<file path="src/rtl/collision_probe_scheduler_if.sv">
// Tile-map RAM port shared with the renderer through an external req/gnt arbiter.
//   req   : scheduler wants the RAM (held from request until scan end)
//   gnt   : arbiter grant; must not be revoked while req is high
//   rd    : one-cycle read strobe
//   addr  : tile address, ty*MAP_W + tx
//   rdata : tile code returned RD_LAT cycles after rd; nonzero = solid
interface collision_probe_scheduler_if #(
    parameter int ADDR_W = 9,
    parameter int DATA_W = 4
);
    logic              req;
    logic              gnt;
    logic              rd;
    logic [ADDR_W-1:0] addr;
    logic [DATA_W-1:0] rdata;

    modport master (output req, output rd, output addr, input gnt, input rdata);
    modport slave  (input req, input rd, input addr, output gnt, output rdata);
endinterface

</file>
<file path="src/rtl/collision_probe_scheduler.sv">
// Once per frame, probes the four tiles around the character (left, right, up,
// down) through the shared tile-map RAM and publishes registered blocked flags
// together with a one-cycle move_enable, so movement uses one consistent snapshot.
//   clock, resetn      : clock, synchronous active-low reset
//   frame_tick         : one-cycle scan start pulse
//   char_x, char_y     : character top-left corner in pixels
//   mem                : tile-map RAM master port (req/gnt/rd/addr/rdata)
//   *_blocked          : collision flags, updated together once per scan
//   move_enable        : one-cycle pulse, flags valid
//   busy               : scan in progress
//   overrun            : one-cycle pulse, tick arrived while busy
module collision_probe_scheduler #(
    parameter int CHAR_W     = 8,
    parameter int CHAR_H     = 16,
    parameter int TILE_SHIFT = 3,
    parameter int MAP_W      = 20,
    parameter int MAP_H      = 15,
    parameter int ADDR_W     = 9,
    parameter int DATA_W     = 4,
    parameter int RD_LAT     = 1
) (
    input  logic                        clock,
    input  logic                        resetn,
    input  logic                        frame_tick,
    input  logic [7:0]                  char_x,
    input  logic [7:0]                  char_y,
    collision_probe_scheduler_if.master mem,
    output logic                        left_blocked,
    output logic                        right_blocked,
    output logic                        up_blocked,
    output logic                        down_blocked,
    output logic                        move_enable,
    output logic                        busy,
    output logic                        overrun
);
    typedef enum logic [2:0] {
        StIdle, StLatch, StReq, StIssue, StWait, StCapture, StDone
    } state_t;

    localparam logic signed [9:0] HALF_W = 10'(CHAR_W / 2);
    localparam logic signed [9:0] HALF_H = 10'(CHAR_H / 2);
    localparam logic signed [9:0] FULL_W = 10'(CHAR_W);
    localparam logic signed [9:0] FULL_H = 10'(CHAR_H);
    localparam logic signed [9:0] ONE    = 10'sd1;

    // Probe index order: 0 left, 1 right, 2 up, 3 down.
    localparam logic [1:0] IDX_UP   = 2'd2;
    localparam logic [1:0] IDX_LAST = 2'd3;

    state_t            state_q, state_d;
    logic [1:0]        idx_q, idx_d;
    logic [1:0]        wait_q, wait_d;
    logic [3:0]        res_q, res_d;
    logic [3:0]        flags_q, flags_d;
    logic              overrun_q;
    // {out_of_bounds, address} per probe
    logic [ADDR_W:0]   probe_q [4];
    logic signed [9:0] x10, y10;

    assign x10 = signed'({2'b00, char_x});
    assign y10 = signed'({2'b00, char_y});

    function automatic logic [ADDR_W:0] probe(input logic signed [9:0] px,
                                              input logic signed [9:0] py);
        int tx;
        int ty;
        logic oob;
        tx  = int'(px >>> TILE_SHIFT);
        ty  = int'(py >>> TILE_SHIFT);
        oob = (tx < 0) || (tx >= MAP_W) || (ty < 0) || (ty >= MAP_H);
        // Address only matters for in-bounds probes; zero it otherwise.
        return {oob, oob ? {ADDR_W{1'b0}} : ADDR_W'(ty * MAP_W + tx)};
    endfunction

    always_comb begin
        state_d     = state_q;
        idx_d       = idx_q;
        wait_d      = wait_q;
        res_d       = res_q;
        flags_d     = flags_q;
        mem.req     = 1'b0;
        mem.rd      = 1'b0;
        mem.addr    = '0;
        move_enable = 1'b0;

        unique case (state_q)
            StIdle: begin
                if (frame_tick) state_d = StLatch;
            end
            StLatch: begin
                state_d = StReq;
            end
            StReq: begin
                mem.req = 1'b1;
                if (mem.gnt) begin
                    idx_d   = 2'd0;
                    state_d = StIssue;
                end
            end
            StIssue: begin
                mem.req = 1'b1;
                if (probe_q[idx_q][ADDR_W]) begin
                    // Off-map: solid everywhere except above, so the head may leave the top.
                    res_d[idx_q] = (idx_q != IDX_UP);
                    if (idx_q == IDX_LAST) state_d = StDone;
                    else idx_d = idx_q + 2'd1;
                end else begin
                    mem.rd   = 1'b1;
                    mem.addr = probe_q[idx_q][ADDR_W-1:0];
                    if (RD_LAT > 1) begin
                        wait_d  = 2'(RD_LAT - 2);
                        state_d = StWait;
                    end else begin
                        state_d = StCapture;
                    end
                end
            end
            StWait: begin
                mem.req = 1'b1;
                if (wait_q == 2'd0) state_d = StCapture;
                else wait_d = wait_q - 2'd1;
            end
            StCapture: begin
                mem.req      = 1'b1;
                res_d[idx_q] = (mem.rdata != {DATA_W{1'b0}});
                if (idx_q == IDX_LAST) begin
                    state_d = StDone;
                end else begin
                    idx_d   = idx_q + 2'd1;
                    state_d = StIssue;
                end
            end
            StDone: begin
                move_enable = 1'b1;
                state_d     = StIdle;
            end
            default: state_d = StIdle;
        endcase

        // Load all flags on entry to DONE so they are valid alongside move_enable.
        if (state_d == StDone) flags_d = res_d;
    end

    always_ff @(posedge clock) begin
        if (!resetn) begin
            state_q   <= StIdle;
            idx_q     <= 2'd0;
            wait_q    <= 2'd0;
            res_q     <= 4'h0;
            flags_q   <= 4'hF;
            overrun_q <= 1'b0;
            for (int i = 0; i < 4; i++) probe_q[i] <= '0;
        end else begin
            state_q   <= state_d;
            idx_q     <= idx_d;
            wait_q    <= wait_d;
            res_q     <= res_d;
            flags_q   <= flags_d;
            overrun_q <= frame_tick && (state_q != StIdle);
            if (state_q == StLatch) begin
                probe_q[0] <= probe(x10 - ONE,    y10 + HALF_H);
                probe_q[1] <= probe(x10 + FULL_W, y10 + HALF_H);
                probe_q[2] <= probe(x10 + HALF_W, y10 - ONE);
                probe_q[3] <= probe(x10 + HALF_W, y10 + FULL_H);
            end
        end
    end

    assign left_blocked  = flags_q[0];
    assign right_blocked = flags_q[1];
    assign up_blocked    = flags_q[2];
    assign down_blocked  = flags_q[3];
    assign busy          = (state_q != StIdle);
    assign overrun       = overrun_q;
endmodule

</file>
<file path="src/flat_wrapper.sv">
// flat-port wrapper written by rule: the top's interface ports become plain ports
module collision_probe_scheduler_flat 
#(
    parameter int CHAR_W     = 8,
    parameter int CHAR_H     = 16,
    parameter int TILE_SHIFT = 3,
    parameter int MAP_W      = 20,
    parameter int MAP_H      = 15,
    parameter int ADDR_W     = 9,
    parameter int DATA_W     = 4,
    parameter int RD_LAT     = 1
)
  (clock, resetn, frame_tick, char_x, char_y, left_blocked, right_blocked, up_blocked, down_blocked, move_enable, busy, overrun, mem_req, mem_rd, mem_addr, mem_gnt, mem_rdata);
  collision_probe_scheduler_if #(.ADDR_W(ADDR_W), .DATA_W(DATA_W)) mem_i ();
  input  logic clock;
  input  logic resetn;
  input  logic frame_tick;
  input  logic [7:0] char_x;
  input  logic [7:0] char_y;
  output logic left_blocked;
  output logic right_blocked;
  output logic up_blocked;
  output logic down_blocked;
  output logic move_enable;
  output logic busy;
  output logic overrun;
  output wire logic [$bits(mem_i.req)-1:0] mem_req;
  output wire logic [$bits(mem_i.rd)-1:0] mem_rd;
  output wire logic [$bits(mem_i.addr)-1:0] mem_addr;
  input wire logic [$bits(mem_i.gnt)-1:0] mem_gnt;
  input wire logic [$bits(mem_i.rdata)-1:0] mem_rdata;
  assign mem_req = mem_i.req;
  assign mem_rd = mem_i.rd;
  assign mem_addr = mem_i.addr;
  assign mem_i.gnt = mem_gnt;
  assign mem_i.rdata = mem_rdata;
  collision_probe_scheduler #(.CHAR_W(CHAR_W), .CHAR_H(CHAR_H), .TILE_SHIFT(TILE_SHIFT), .MAP_W(MAP_W), .MAP_H(MAP_H), .ADDR_W(ADDR_W), .DATA_W(DATA_W), .RD_LAT(RD_LAT)) u_core (.clock(clock), .resetn(resetn), .frame_tick(frame_tick), .char_x(char_x), .char_y(char_y), .mem(mem_i), .left_blocked(left_blocked), .right_blocked(right_blocked), .up_blocked(up_blocked), .down_blocked(down_blocked), .move_enable(move_enable), .busy(busy), .overrun(overrun));
endmodule
</file>
<file path="config.mk">
export PLATFORM = ihp-sg13g2
export DESIGN_NAME = collision_probe_scheduler_flat
export DESIGN_NICKNAME = d
export VERILOG_FILES = /design/src/rtl/collision_probe_scheduler_if.sv /design/src/rtl/collision_probe_scheduler.sv /design/src/flat_wrapper.sv
export SDC_FILE = /design/constraint.sdc
export NUM_CORES = 1
export LEC_CHECK = 0
export BUFFER_PORTS_ARGS = -buffer_cell sg13g2_buf_2
export CAP_MARGIN = 10
export CORE_MARGIN = 25
export CORE_UTILIZATION = 60
export DETAILED_ROUTE_END_ITERATION = 7
export GPL_TIMING_DRIVEN = 0
export PLACE_DENSITY = 0.82
export RECOVER_POWER = 100
export SLEW_MARGIN = 5
export SYNTH_ARGS = -nofsm -noshare
export SYNTH_HDL_FRONTEND = slang
export SYNTH_SLANG_ARGS = --single-unit
</file>
<file path="constraint.sdc">
create_clock -name clock -period 3.83 [get_ports clock]
set_input_delay 0.5745 -clock clock [delete_from_list [all_inputs] [get_ports clock]]
set_output_delay 0.5745 -clock clock [all_outputs]
set_load 0.02 [all_outputs]
</file>
# --- Word level (Yosys, flattened, before mapping) ---
# Memory sizes are Yosys's and may differ from the RTL's. A register that Yosys moved wholly into a read port is not among the register bits.
# Index checks and enable logic that the tools add are counted.
op_classes:
  add_sub_neg: 12
  n_mul: 3
  order_cmp: 14
  n_eq_ne: 11
  n_mux: 37
  n_bitwise: 5
  n_reduce_logical: 21
ops:
  columns: ["operator", "n"]
  rows:
  - ["$mux W9", 6]
  - ["$mux W10", 4]
  - ["$lt A7 B1 Y1 const B", 4]
  - ["$add A9 B7 Y9", 3]
  - ["$add A8 B4 Y9 const B", 2]
  - ["$mux W3", 6]
  - ["$pmux W3 S6", 1]
  - ["$sub A8 B1 Y9 const B", 2]
  - ["$ge A7 B5 Y1 const B", 2]
  - ["$ge A7 B6 Y1 const B", 2]
  - ["$mul A7 B4 Y7 const B", 2]
  - ["$eq A3 B3 Y1 const B", 4]
  - ["$lt A6 B1 Y1 const B", 2]
  - ["$logic_or A1 B1 Y1", 11]
  - ["$mux W2", 5]
  - ["$add A8 B3 Y9 const B", 1]
  - ["$add A8 B5 Y9 const B", 1]
  - ["$add A9 B6 Y9", 1]
  - ["$mux W1", 9]
  - ["$bwmux W4", 2]
  - ["$pmux W4 S2", 1]
  - ["$mul A6 B4 Y7 const B", 1]
  - ["$eq A3 B2 Y1 const B", 2]
  - ["$ge A6 B5 Y1 const B", 1]
  - ["22 further kinds", 28]
word_totals:
  regBits: 16
  ram_bits: 40
  out_inout_bits: 18
  memories: 1
memory_table:
  columns: ["name", "depth", "width", "read_ports", "rd_ports_with_merged_regs", "wr", "line", "rtl"]
  rows:
  - ["u_core.probe_q", 4, 10, 1, 1, 4, "collision_probe_scheduler.sv:57", "logic [ADDR_W:0] probe_q [4];"]

# --- Logic depth before layout (Yosys ltp) ---
# Gate-level depths: netlist of run 1.
depth:
  word_depth: 7
  ltp_mapped: 12
  mapped_depth_nobuf: 8

# --- Worst setup path after synthesis of run 1 ---
# OpenSTA, ideal clock, no wires.
synth_timing:
  path_type: "input -> register"
  from: "input port char_x[2]"
  to: "memory u_core.probe_q[3][7] (netlist name)"
  setup_ns: 0.125
  arrival_ns: 1.704
  t_required_ns: 3.705
  slack_ns: 2.001
  stages: 12
  cell_sequence: "buf_8 -> nand4_1 -> buf_2 -> or2_1 -> buf_4 -> and2_1 -> a22oi_1 -> and3_1 -> buf_2 -> mux2_1 -> nor3_1 -> o21ai_1"
synth_lines:
  columns: ["element", "line", "rtl"]
  rows:
  - ["start: declaration", "flat_wrapper.sv:18", "input logic [7:0] char_x;"]
  - ["end: declaration", "collision_probe_scheduler.sv:57", null]

==> results of run 1 <==
==> metal layers <==
layer	up-vias	track usage, %
Metal4	7	1.14
Metal1	2426	-
Metal2	2243	24.3
Metal5	-	0
Metal3	310	14.0
==> final cells by class <==
cell class / instances / area (sq um)
multi-input combinational: 487 / 5010
fill: 661 / 3560
sequential: 57 / 2790
timing repair buffer: 75 / 572
buffer: 54 / 472
tie: 57 / 414
clock buffer: 17 / 392
inverter: 17 / 92.5
clock inverter: 7 / 38.1
==> power breakdown <==
part           switching [mW]  internal, mW
sequential            0.00856         0.834
combinational           0.180         0.107
clock                   0.179         0.320
total                   0.368          1.26
==> tightest hold or removal path, stage by stage (launching register included) <==
cell      delay, ns
dfrbpq_1       0.18
nand2_1        0.04
o21ai_1        0.04
==> placed cells by master, fill, tap and decap left out <==
cell      instances
buf_1            97
nand2_1          91
o21ai_1          80
dfrbpq_1         57
tiehi            57
nor2_1           44
a21oi_1          40
xnor2_1          35
buf_2            28
inv_1            24
nand2b_1         23
nor2b_1          21
nor3_1           21
buf_8            19
a22oi_1          17
nand3_1          14
a21o_1           12
mux4_1           10
and2_1           10
nor4_1           10
and3_1            9
a221oi_1          9
xor2_1            7
or2_1             5
mux2_1            5
nand4_1           5
nor2_2            4
or3_1             4
nand3b_1          3
or4_1             2
nor4_2            2
buf_4             2
nand2b_2          1
nor2b_2           1
nand2_2           1
and4_1            1
==> metrics by stage <==
step                      utilization (%)  std cells  cell area [sq um]
after floorplan                         -        672               8810
after CTS                            73.8        771               9840
after global placement               68.4        706               9120
after detailed placement             70.6        747               9410
final                                73.3        771               9780
after global routing                 73.3        771               9780
==> cells in the mapped netlist <==
master,count
nor2b_2,1
xor2_1,7
nor2b_1,21
a21oi_1,39
nand4_1,5
and2_1,10
buf_4,2
or2_1,5
a21o_1,12
a22oi_1,17
nor2_1,44
nor3_1,21
nand2_2,1
and3_1,9
nor2_2,4
mux2_1,5
o21ai_1,80
xnor2_1,35
and4_1,1
mux4_1,10
buf_1,26
or3_1,4
tiehi,1
nor4_1,10
nand2b_1,23
nand3_1,14
a221oi_1,9
inv_1,17
nand2_1,91
buf_2,23
dfrbpq_1,57
buf_8,3
nand3b_1,3
or4_1,2
a21oi_2,1
nand2b_2,1
nor4_2,2
==> worst paths after layout <==
check	start	end	slack [ns]
hold reg to reg	u_core.probe_q[3][1]	u_core.probe_q[3][1]	0.28
hold / removal	u_core.probe_q[3][1]	u_core.probe_q[3][1]	0.28
setup reg to reg	flop	u_core.flags_q[2]	1.96
setup / recovery	flop	mem_addr[7]	1.04
==> state kept, by name, indices dropped and copies added, names as in the netlist, named ones only <==
register        count
u_core.probe_q     40
u_core.flags_q      4
u_core.res_q        3
u_core.state_q      3
u_core.idx_q        2
u_core.wait_q       2
u_core.overrun      1
==> cell families (layout without fill, tap and decap cells) <==
kind of cell / Yosys count / count (layout) / share of synthesized area (%)
buffers and inverters: 71 / 170 / 7.02
flip-flops: 57 / 57 / 33.2
AND/OR/NAND/NOR: 272 / 272 / 28.2
XOR/XNOR: 42 / 42 / 7.26
AO/OA/AOI/OAI: 158 / 158 / 18.6
multiplexers: 15 / 15 / 5.62
other: 1 / 57 / 0.0864
==> reports/metrics.csv, run 1 <==
stage;metric;value;unit
floorplanning;Initial Util;63.0;%
placement;pre-CTS WS;1.21;ns
global_routing;initial antenna violation count;0;
critical_path;CP delay by family, top;buffers and inverters;
route;DR WL Metal3;8380;um
clock_network;CTS tree;done;
hold_path;min-delay worst type;reg -> reg;
cells_and_area;Layout Nets;790;
pwr;Lkg Pwr;267;nW
global_routing;gr ovfl total;0;
critical_path;Worst path max stage delay;0.39;ns
critical_path;CP Depth;10;
timing;Worst Skew;0.00445;ns
timing;f_max;0.359;GHz
critical_path;startpoint types;flop;
yosys;synthesized area;8400;sq um
yosys;library cells used by synthesis;37;
route;drt via density;6.47;
route;Avg WL per Cell;25.5;um
clock_network;H-tree levels;4;
critical_path;crit path capture type;output pin;
timing;Min Clock Period, post-route;2.79;ns
timing;max-fanout violation count;1;
yosys;syn_area_per_cell;13.6;sq um
timing;final worst setup slack;1.04;ns
global_routing;Tot GR Track Use;9.52;%
critical_path;critical-path cell list;buf_1 -> buf_1 -> mux4_1 -> nand2b_1 -> or2_1 -> buf_1 -> buf_1 -> buf_1 -> nor2b_1 -> buf_1;
critical_path;Critical Path AT;2.21;ns
floorplanning;core footprint;13300;sq um
timing;Hold Vio Cnt, Final;0;
pwr;worst vdd ir;3.43;mV
floorplanning;floorplan die width;168;um
clock_network;cts hold-fix bufs;0;
yosys;top cells by area, synth;dfrbpq_1, o21ai_1, nand2_1;
critical_path;Critical-path top delay cell;buf_1;
critical_path;Reg2Reg Depth;11;
yosys;YS warnings;1;
run_status;failing checks;fanout limit;
route;Post-DRT Antenna Nets;0;
clock_network;root buffer cell;buf_4;
route;DR top layer;Metal5;
timing;Finish-stage setup viols;0;
timing;worst slew pin tran;0.441;ns
floorplanning;FP Rows;30;
cells_and_area;share of cells above drive strength 1;7.52;%
timing;Max-slew headroom;82.4;%
placement;# port buffers;34;
run;max-cap viol count;0;
timing;total negative setup slack;0;ns
global_routing;largest net degree at the start of global routing;17;
critical_path;required time of the critical path;3.26;ns
clock_network;clk slew on worst S/H paths;0.03;ns
route;WL Metal2;9210;um
critical_path;CP dominant cell by count;buf_1;
timing;RSZ-0062 raised after global routing;false;
yosys;register area share after synthesis;33.2;%
route;via count;4986;
yosys;Synth top area share;33.2;%
critical_path;CP bufs+invs;6;
run_status;status;finished, violations left;
clock_network;worst-skew pair later-pin latency;0.33;ns
route;Pre-antenna DRT Iters;5;
route;Metal4 Wirelength;2020;um
global_routing;first-pass GRT wire length;31300;um
route;initial drt markers;560;
yosys;area leader, netlist;dfrbpq_1;
floorplanning;Taps Inserted;0;
route;DRC viols;0;
clock_network;CTS Buffer Depth;2;
clock_network;CTS resizes;0;
pwr;post-layout power;1.63;mW
clock_network;CTS Sinks;57;
cells_and_area;area delta synth->final;16.4;%
timing;period utilization;72.8;%
timing;final slew viol count;0;
floorplanning;Die ar.;28300;sq um
critical_path;Critical Path Fanout Max;8;
placement;Routability Congestion;0.502;
yosys;synthesized instance count;616;
route;total wire length;19600;um
cells_and_area;Ant. Diodes;0;
clock_network;Setup Buffers After CTS;0;
timing;Fin Hold WS;0.283;ns
clock_network;total CTS buffers;17;
critical_path;Worst Setup Path Type;reg -> out;
pwr;PwrDens;167;nW/um^2
hold_path;Hold Path Stages;2;
global_routing;vias in the first global route;4836;
floorplanning;Top Ports;42;
placement;Final HPWL DP;15900;um
floorplanning;die height;168;um
yosys;flops & latches, synth;57;
(Power assumes the default switching activity.)
==> run 2, diff against run 1 <==
--- a/config.mk
+++ b/config.mk
@@ -5,13 +5,14 @@
 export SDC_FILE = /design/constraint.sdc
 export NUM_CORES = 1
 export LEC_CHECK = 0
+export ABC_AREA = 1
 export BUFFER_PORTS_ARGS = -buffer_cell sg13g2_buf_2
 export CAP_MARGIN = 10
 export CORE_MARGIN = 25
-export CORE_UTILIZATION = 60
+export CORE_UTILIZATION = 55
 export DETAILED_ROUTE_END_ITERATION = 7
 export GPL_TIMING_DRIVEN = 0
-export PLACE_DENSITY = 0.82
+export PLACE_DENSITY = 0.8
 export RECOVER_POWER = 100
 export SLEW_MARGIN = 5
 export SYNTH_ARGS = -nofsm -noshare
==> constraint.sdc (replaced) <==
create_clock -name clock -period 2.5 [get_ports clock]
set_input_delay 0.375 -clock clock [delete_from_list [all_inputs] [get_ports clock]]
set_output_delay 0.375 -clock clock [all_outputs]
set_load 0.02 [all_outputs]
==> reports/metrics.csv, run 2 <==
stage;metric;value;unit;change
timing;Worst Skew;0.00443;ns;-0.0000195 ns
route;via count;4152;;-17%
global_routing;largest net degree at the start of global routing;17;;unchanged
cells_and_area;FF/Latch Area;2790;sq um;unchanged
critical_path;Critical-path top delay cell;nand3_1;;
critical_path;CP dominant cell by count;nand2_1;;
critical_path;Critical R2R Launch;u_core.state_q[0];;
route;Avg WL per Cell;20.6;um;-19%
critical_path;Critical Path AT;2.37;ns;+0.16 ns
cells_and_area;Multi-input gate area;4010;sq um;-20%
cells_and_area;Ant. Diodes;0;;unchanged
run_status;status;finished, violations left;;
cells_and_area;final instance area;8740;sq um;-11%
cells_and_area;area delta synth->final;15.4;%;
clock_network;CTS resizes;0;;unchanged
yosys;synthesized area;7570;sq um;-9.8%
cells_and_area;share of cells above drive strength 1;8.80;%;+1.3 points
yosys;Synth Flop Type;dfrbpq_1;;
floorplanning;FP Rows;30;;unchanged
clock_network;H-tree levels;4;;unchanged
timing;total negative setup slack;0;ns;unchanged
cells_and_area;Filler Cell Count;731;;+11%
critical_path;Reg2Reg Depth;8;;-3
yosys;area leader, netlist;dfrbpq_1;;
critical_path;Worst path max stage delay;0.25;ns;-0.14 ns
critical_path;startpoint types;input pin;;
yosys;library cells used by synthesis;33;;-11%
global_routing;vias in the first global route;3996;;-17%
clock_network;CTS Buffer Depth;2;;unchanged
hold_path;worst hold endpoint;u_core.overrun;;
timing;Min Clock Period, post-route;2.18;ns;
cells_and_area;Layout Nets;758;;-4.1%
global_routing;first-pass GRT wire length;24600;um;-22%
yosys;top cells by count, synth;nand2_1, inv_1, o21ai_1;;
route;WL Metal2;8160;um;-11%
yosys;YS warnings;1;;unchanged
pwr;PwrDens;284;nW/um^2;+70%
critical_path;CP delay by family, top;simple AND/OR/NAND/NOR gates;;
critical_path;CP bufs+invs;2;;-4
clock_network;Setup Buffers After CTS;0;;unchanged
clock_network;worst-skew pair later-pin latency;0.33;ns;about the same
floorplanning;die height;167;um;-0.58%
critical_path;R2R setup slack;0.94;ns;-1.02 ns
timing;Hold Vio Cnt, Final;0;;unchanged
placement;Placed Area;8420;sq um;-11%
yosys;most common cell in the synthesized netlist;nand2_1;;
yosys;syn_area_per_cell;12.5;sq um;-8.5%
placement;Final HPWL DP;12600;um;-21%
hold_path;Hold Path Stages;3;;+1
clock_network;CTS Sinks;57;;unchanged
timing;RSZ-0062 raised after global routing;false;;
route;Post-DRT Antenna Nets;0;;unchanged
critical_path;Worst Setup Path Type;in -> reg;;
cells_and_area;most flop-heavy register;u_core.probe_q;;
yosys;register area share after synthesis;36.9;%;+3.6 points
floorplanning;Top Ports;42;;unchanged
critical_path;Critical Path Fanout Max;5;;-3
clock_network;root buffer cell;buf_4;;
route;Pre-antenna DRT Iters;4;;-1
critical_path;worst r2r dst;u_core.probe_q[3][2];;
hold_path;min-delay worst type;in -> reg;;
timing;final slew viol count;0;;unchanged
global_routing;initial antenna violation count;0;;unchanged
cells_and_area;most common cell after layout, fill and taps aside;nand2_1;;
clock_network;CTS tree;done;;
cells_and_area;Final Instance Count excl. Fillers;739;;-4.2%
yosys;top cells by area, synth;dfrbpq_1, nand2_1, o21ai_1;;
floorplanning;core footprint;13200;sq um;-0.82%
critical_path;CP Depth;12;;+2
pwr;worst vdd ir;8.73;mV;+150%
floorplanning;Taps Inserted;0;;unchanged
placement;# port buffers;35;;+2.9%
global_routing;Tot GR Track Use;7.57;%;-1.9 points
route;Metal4 Wirelength;730;um;-64%
timing;Finish-stage setup viols;0;;unchanged
route;drt via density;5.62;;-13%
clock_network;clk slew on worst S/H paths;0.03;ns;about the same
timing;max-fanout violation count;1;;unchanged
cells_and_area;most frequent cells in the layout;nand2_1, inv_1, o21ai_1;;
placement;Routability Congestion;0.518;;+3.1%
timing;Fin Hold WS;0.214;ns;-0.0692 ns
route;DRC viols;0;;unchanged
route;DR top layer;Metal4;;
timing;period utilization;87.2;%;
route;initial drt markers;229;;-59%
clock_network;cts hold-fix bufs;0;;unchanged
yosys;synthesized instance count;607;;-1.5%
timing;Max-slew headroom;89.2;%;+6.8 points
run;max-cap viol count;0;;unchanged
yosys;flops & latches, synth;57;;unchanged
hold_path;origin of the worst min-delay path;frame_tick;;
floorplanning;Die ar.;28000;sq um;-1.2%
placement;Inst Count DP;715;;-4.3%
global_routing;gr ovfl total;0;;unchanged
cells_and_area;Largest register FFs;40;;unchanged
yosys;Synth top area share;36.9;%;+3.6 points
run_status;failing checks;fanout limit;;
cells_and_area;Final Core Density;66.1;%;-7.2 points
timing;worst slew pin tran;0.271;ns;-0.170 ns
cells_and_area;biggest regs;u_core.probe_q (40), u_core.flags_q (4);;
pwr;Lkg Pwr;313;nW;+17%
critical_path;crit path capture type;flop;;
critical_path;required time of the critical path;2.69;ns;-0.57 ns
route;total wire length;15200;um;-23%
route;DR WL Metal3;6320;um;-25%
timing;f_max;0.459;GHz;
floorplanning;Initial Util;57.3;%;-5.7 points
floorplanning;floorplan die width;167;um;-0.58%
critical_path;critical-path cell list;buf_1 -> nand2_1 -> nor2_1 -> nand3_1 -> nand2_1 -> a21oi_1 -> a21oi_1 -> nor2b_1 -> nand2_1 -> inv_1 -> nand3b_1 -> o21ai_1;;
clock_network;total CTS buffers;17;;unchanged
## run 2: worst min-delay path, delay by kind of cell
| family | cells | cell delay [ns] |
|---|---|---|
| simple gates | 1 | 0.04 |
| buf+inv | 2 | 0.10 |
## run 2: cell families after synthesis
logic type,after synthesis,share of synthesized area [%]
AO/OA/AOI/OAI,134,16.5
XOR/XNOR,29,5.56
buffers and inverters,105,9.63
flip-flops,57,36.9
other,1,0.0958
AND/OR/NAND/NOR,281,31.4
## run 2: metal layers
metal   GRT usage (%)  up-vias
Metal3           11.2      135
Metal5              0        -
Metal2           19.8     1833
Metal1              -     2184
Metal4          0.254        0
## run 2: area by class of cell
| type | instances | area share, % |
|---|---|---|
| multi-input combinational | 444 | 45.8 |
| sequential | 57 | 31.9 |
| inverter | 87 | 5.44 |
| tie | 57 | 4.73 |
| timing repair buffer | 52 | 4.65 |
| clock buffer | 17 | 4.48 |
| buffer | 18 | 2.49 |
| clock inverter | 7 | 0.436 |
## run 2: power breakdown
group / switching [mW] / total [mW] / internal (mW)
combinational: 0.265 / 0.418 / 0.153
clock: 0.268 / 0.757 / 0.489
sequential: 0.0150 / 1.30 / 1.29
total: 0.548 / 2.48 / 1.93
## run 2: metrics by stage
| stage | setup slack (ns) | total power [mW] |
|---|---|---|
| 4_1_cts | 0.363 | 2.50 |
| 5_1_grt | 0.143 | 2.59 |
| 6_report | 0.320 | 2.48 |
| 2_1_floorplan | 0.859 | 1.63 |
| 3_5_place_dp | 0.411 | 1.74 |
| 3_3_place_gp | 0.498 | 1.72 |
## run 2: how the worst max path moves through the flow
stage	slack, ns	startpoint	endpoint
2_1_floorplan	0.86	char_x[2]	u_core.probe_q[0][8]
3_3_place_gp	0.50	char_x[3]	u_core.probe_q[2][6]
3_5_place_dp	0.41	char_x[3]	u_core.probe_q[3][5]
4_1_cts	0.36	flop	mem_addr[2]
5_1_grt	0.14	flop	mem_addr[2]
6_report	0.32	char_x[3]	u_core.probe_q[2][6]
==> run 3, diff against run 2 <==
--- a/config.mk
+++ b/config.mk
@@ -12,6 +12,7 @@
 export CORE_UTILIZATION = 55
 export DETAILED_ROUTE_END_ITERATION = 7
 export GPL_TIMING_DRIVEN = 0
+export MAX_ROUTING_LAYER = Metal4
 export PLACE_DENSITY = 0.8
 export RECOVER_POWER = 100
 export SLEW_MARGIN = 5
==> reports/metrics.csv, run 3 (synthesis results as in run 2) <==
stage;metric;value;unit;change
critical_path;crit path capture type;flop;;
cells_and_area;most common cell after layout, fill and taps aside;nand2_1;;
run_status;failing checks;fanout limit;;
timing;Worst Skew;0.00543;ns;+0.000994 ns
critical_path;Critical Path AT;2.39;ns;+0.02 ns
timing;Min Clock Period, post-route;2.20;ns;+0.0172 ns
route;drt via density;5.57;;-0.92%
floorplanning;Initial Util;57.3;%;unchanged
clock_network;total CTS buffers;17;;unchanged
cells_and_area;Layout Nets;758;;unchanged
global_routing;Tot GR Track Use;10.5;%;+3.0 points
cells_and_area;Filler Cell Count;731;;unchanged
floorplanning;Top Ports;42;;unchanged
critical_path;required time of the critical path;2.69;ns;about the same
critical_path;Reg2Reg Depth;8;;unchanged
floorplanning;floorplan die width;167;um;unchanged
placement;Final HPWL DP;12600;um;unchanged
hold_path;Hold Path Stages;3;;unchanged
timing;period utilization;87.9;%;+0.69 points
floorplanning;Die ar.;28000;sq um;unchanged
clock_network;clk slew on worst S/H paths;0.03;ns;about the same
floorplanning;core footprint;13200;sq um;unchanged
global_routing;global routing's busiest layer;Metal2;;
clock_network;H-tree levels;4;;unchanged
critical_path;Critical Path Fanout Max;5;;unchanged
timing;Max-slew headroom;90.0;%;+0.78 points
route;Metal4 Wirelength;814;um;+12%
placement;Routability Congestion;0.641;;+24%
placement;# port buffers;35;;unchanged
critical_path;Worst Setup Path Type;in -> reg;;
cells_and_area;area delta synth->final;15.4;%;unchanged
route;initial drt markers;228;;-0.44%
global_routing;gr ovfl total;0;;unchanged
cells_and_area;biggest regs;u_core.probe_q (40), u_core.flags_q (4);;
timing;f_max;0.455;GHz;-0.78%
cells_and_area;most flop-heavy register;u_core.probe_q;;
floorplanning;FP Rows;30;;unchanged
cells_and_area;Multi-input gate area;4010;sq um;unchanged
cells_and_area;final instance area;8740;sq um;unchanged
global_routing;largest net degree at the start of global routing;17;;unchanged
global_routing;first-pass GRT wire length;24700;um;+0.29%
global_routing;grt Metal3 use;11.1;%;-0.074 points
pwr;PwrDens;284;nW/um^2;about the same
cells_and_area;most frequent cells in the layout;nand2_1, inv_1, o21ai_1;;
global_routing;Metal2 Use GR;20.0;%;+0.17 points
timing;total negative setup slack;0;ns;unchanged
route;Avg WL per Cell;20.6;um;+0.19%
global_routing;Metal4 usage;0.254;%;unchanged
floorplanning;die height;167;um;unchanged
timing;worst slew pin tran;0.252;ns;-0.0195 ns
route;DR WL Metal3;6310;um;-0.11%
cells_and_area;share of cells above drive strength 1;8.80;%;unchanged
timing;Hold Vio Cnt, Final;0;;unchanged
timing;RSZ-0062 raised after global routing;false;;
pwr;Lkg Pwr;313;nW;unchanged
cells_and_area;Ant. Diodes;0;;unchanged
clock_network;root buffer cell;buf_4;;
route;Post-DRT Antenna Nets;0;;unchanged
clock_network;CTS Buffer Depth;2;;unchanged
route;total wire length;15200;um;+0.19%
route;via count;4114;;-0.92%
timing;final slew viol count;0;;unchanged
cells_and_area;Largest register FFs;40;;unchanged
pwr;worst vdd ir;8.73;mV;about the same
hold_path;min-delay worst type;in -> reg;;
clock_network;worst-skew pair later-pin latency;0.33;ns;about the same
cells_and_area;FF/Latch Area;2790;sq um;unchanged
clock_network;Setup Buffers After CTS;0;;unchanged
timing;Finish-stage setup viols;0;;unchanged
route;DRC viols;0;;unchanged
clock_network;CTS Sinks;57;;unchanged
global_routing;initial antenna violation count;0;;unchanged
critical_path;startpoint types;input pin;;
placement;Placed Area;8420;sq um;unchanged
clock_network;CTS tree;done;;
critical_path;R2R setup slack;0.95;ns;about the same
run;max-cap viol count;0;;unchanged
global_routing;vias in the first global route;4025;;+0.73%
route;Pre-antenna DRT Iters;4;;unchanged
floorplanning;Taps Inserted;0;;unchanged
clock_network;cts hold-fix bufs;0;;unchanged
clock_network;CTS resizes;0;;unchanged
route;WL Metal2;8120;um;-0.60%
run_status;status;finished, violations left;;
timing;max-fanout violation count;1;;unchanged
[run 3: cell counts in the layout (fill, tap and decap cells not counted)]
No cell type changed its count.
[run 3: final cells by class]
type | instances | area share, %
clock inverters | 7 | 0.436
inverters | 87 | 5.44
multi-input cells | 444 | 45.8
tie cells | 57 | 4.73
clock buffers | 17 | 4.48
flip-flops and latches | 57 | 31.9
repair buffers | 52 | 4.65
plain buffers | 18 | 2.49
[run 3: metal layers]
metal	part of all wire [%]	vias to the layer above
Metal1	-	2186
Metal2	53	1811
Metal3	41	117
Metal4	5.3	0
Metal5	0	-
[run 3: metrics by stage]
step	total power, mW	hold slack [ns]	util, %	instances	setup WS (ns)
2_1_floorplan	1.63	0.265	-	663	0.859
3_3_place_gp	1.72	0.276	62.7	698	0.498
3_5_place_dp	1.74	0.279	63.7	715	0.411
4_1_cts	2.50	0.204	66.9	739	0.363
5_1_grt	2.59	0.186	66.1	739	0.149
6_report	2.48	0.212	66.1	739	0.302
[run 3: worst paths after layout]
path                                      startpoint                   end
worst max-delay path                       char_x[3]  u_core.probe_q[2][6]
worst min-delay path                      frame_tick        u_core.overrun
worst max register to register     u_core.state_q[0]  u_core.probe_q[3][5]
worst min register to register  u_core.probe_q[1][8]  u_core.probe_q[1][8]
[run 3: power by group]
group / internal [mW] / switching [mW] / total, mW
Clock: 0.489 / 0.267 / 0.756
Combinational: 0.153 / 0.265 / 0.418
Sequential: 1.29 / 0.0148 / 1.30
Total: 1.93 / 0.547 / 2.48
[run 3: critical path: stages]
cell and delay (ns):
buf_1 0.11, nand2_1 0.17, nor2_1 0.23, nand3_1 0.25, nand2_1 0.14, a21oi_1 0.19, a21oi_1 0.12, nor2b_1 0.19
nand2_1 0.20, inv_1 0.18, nand3b_1 0.16, o21ai_1 0.07
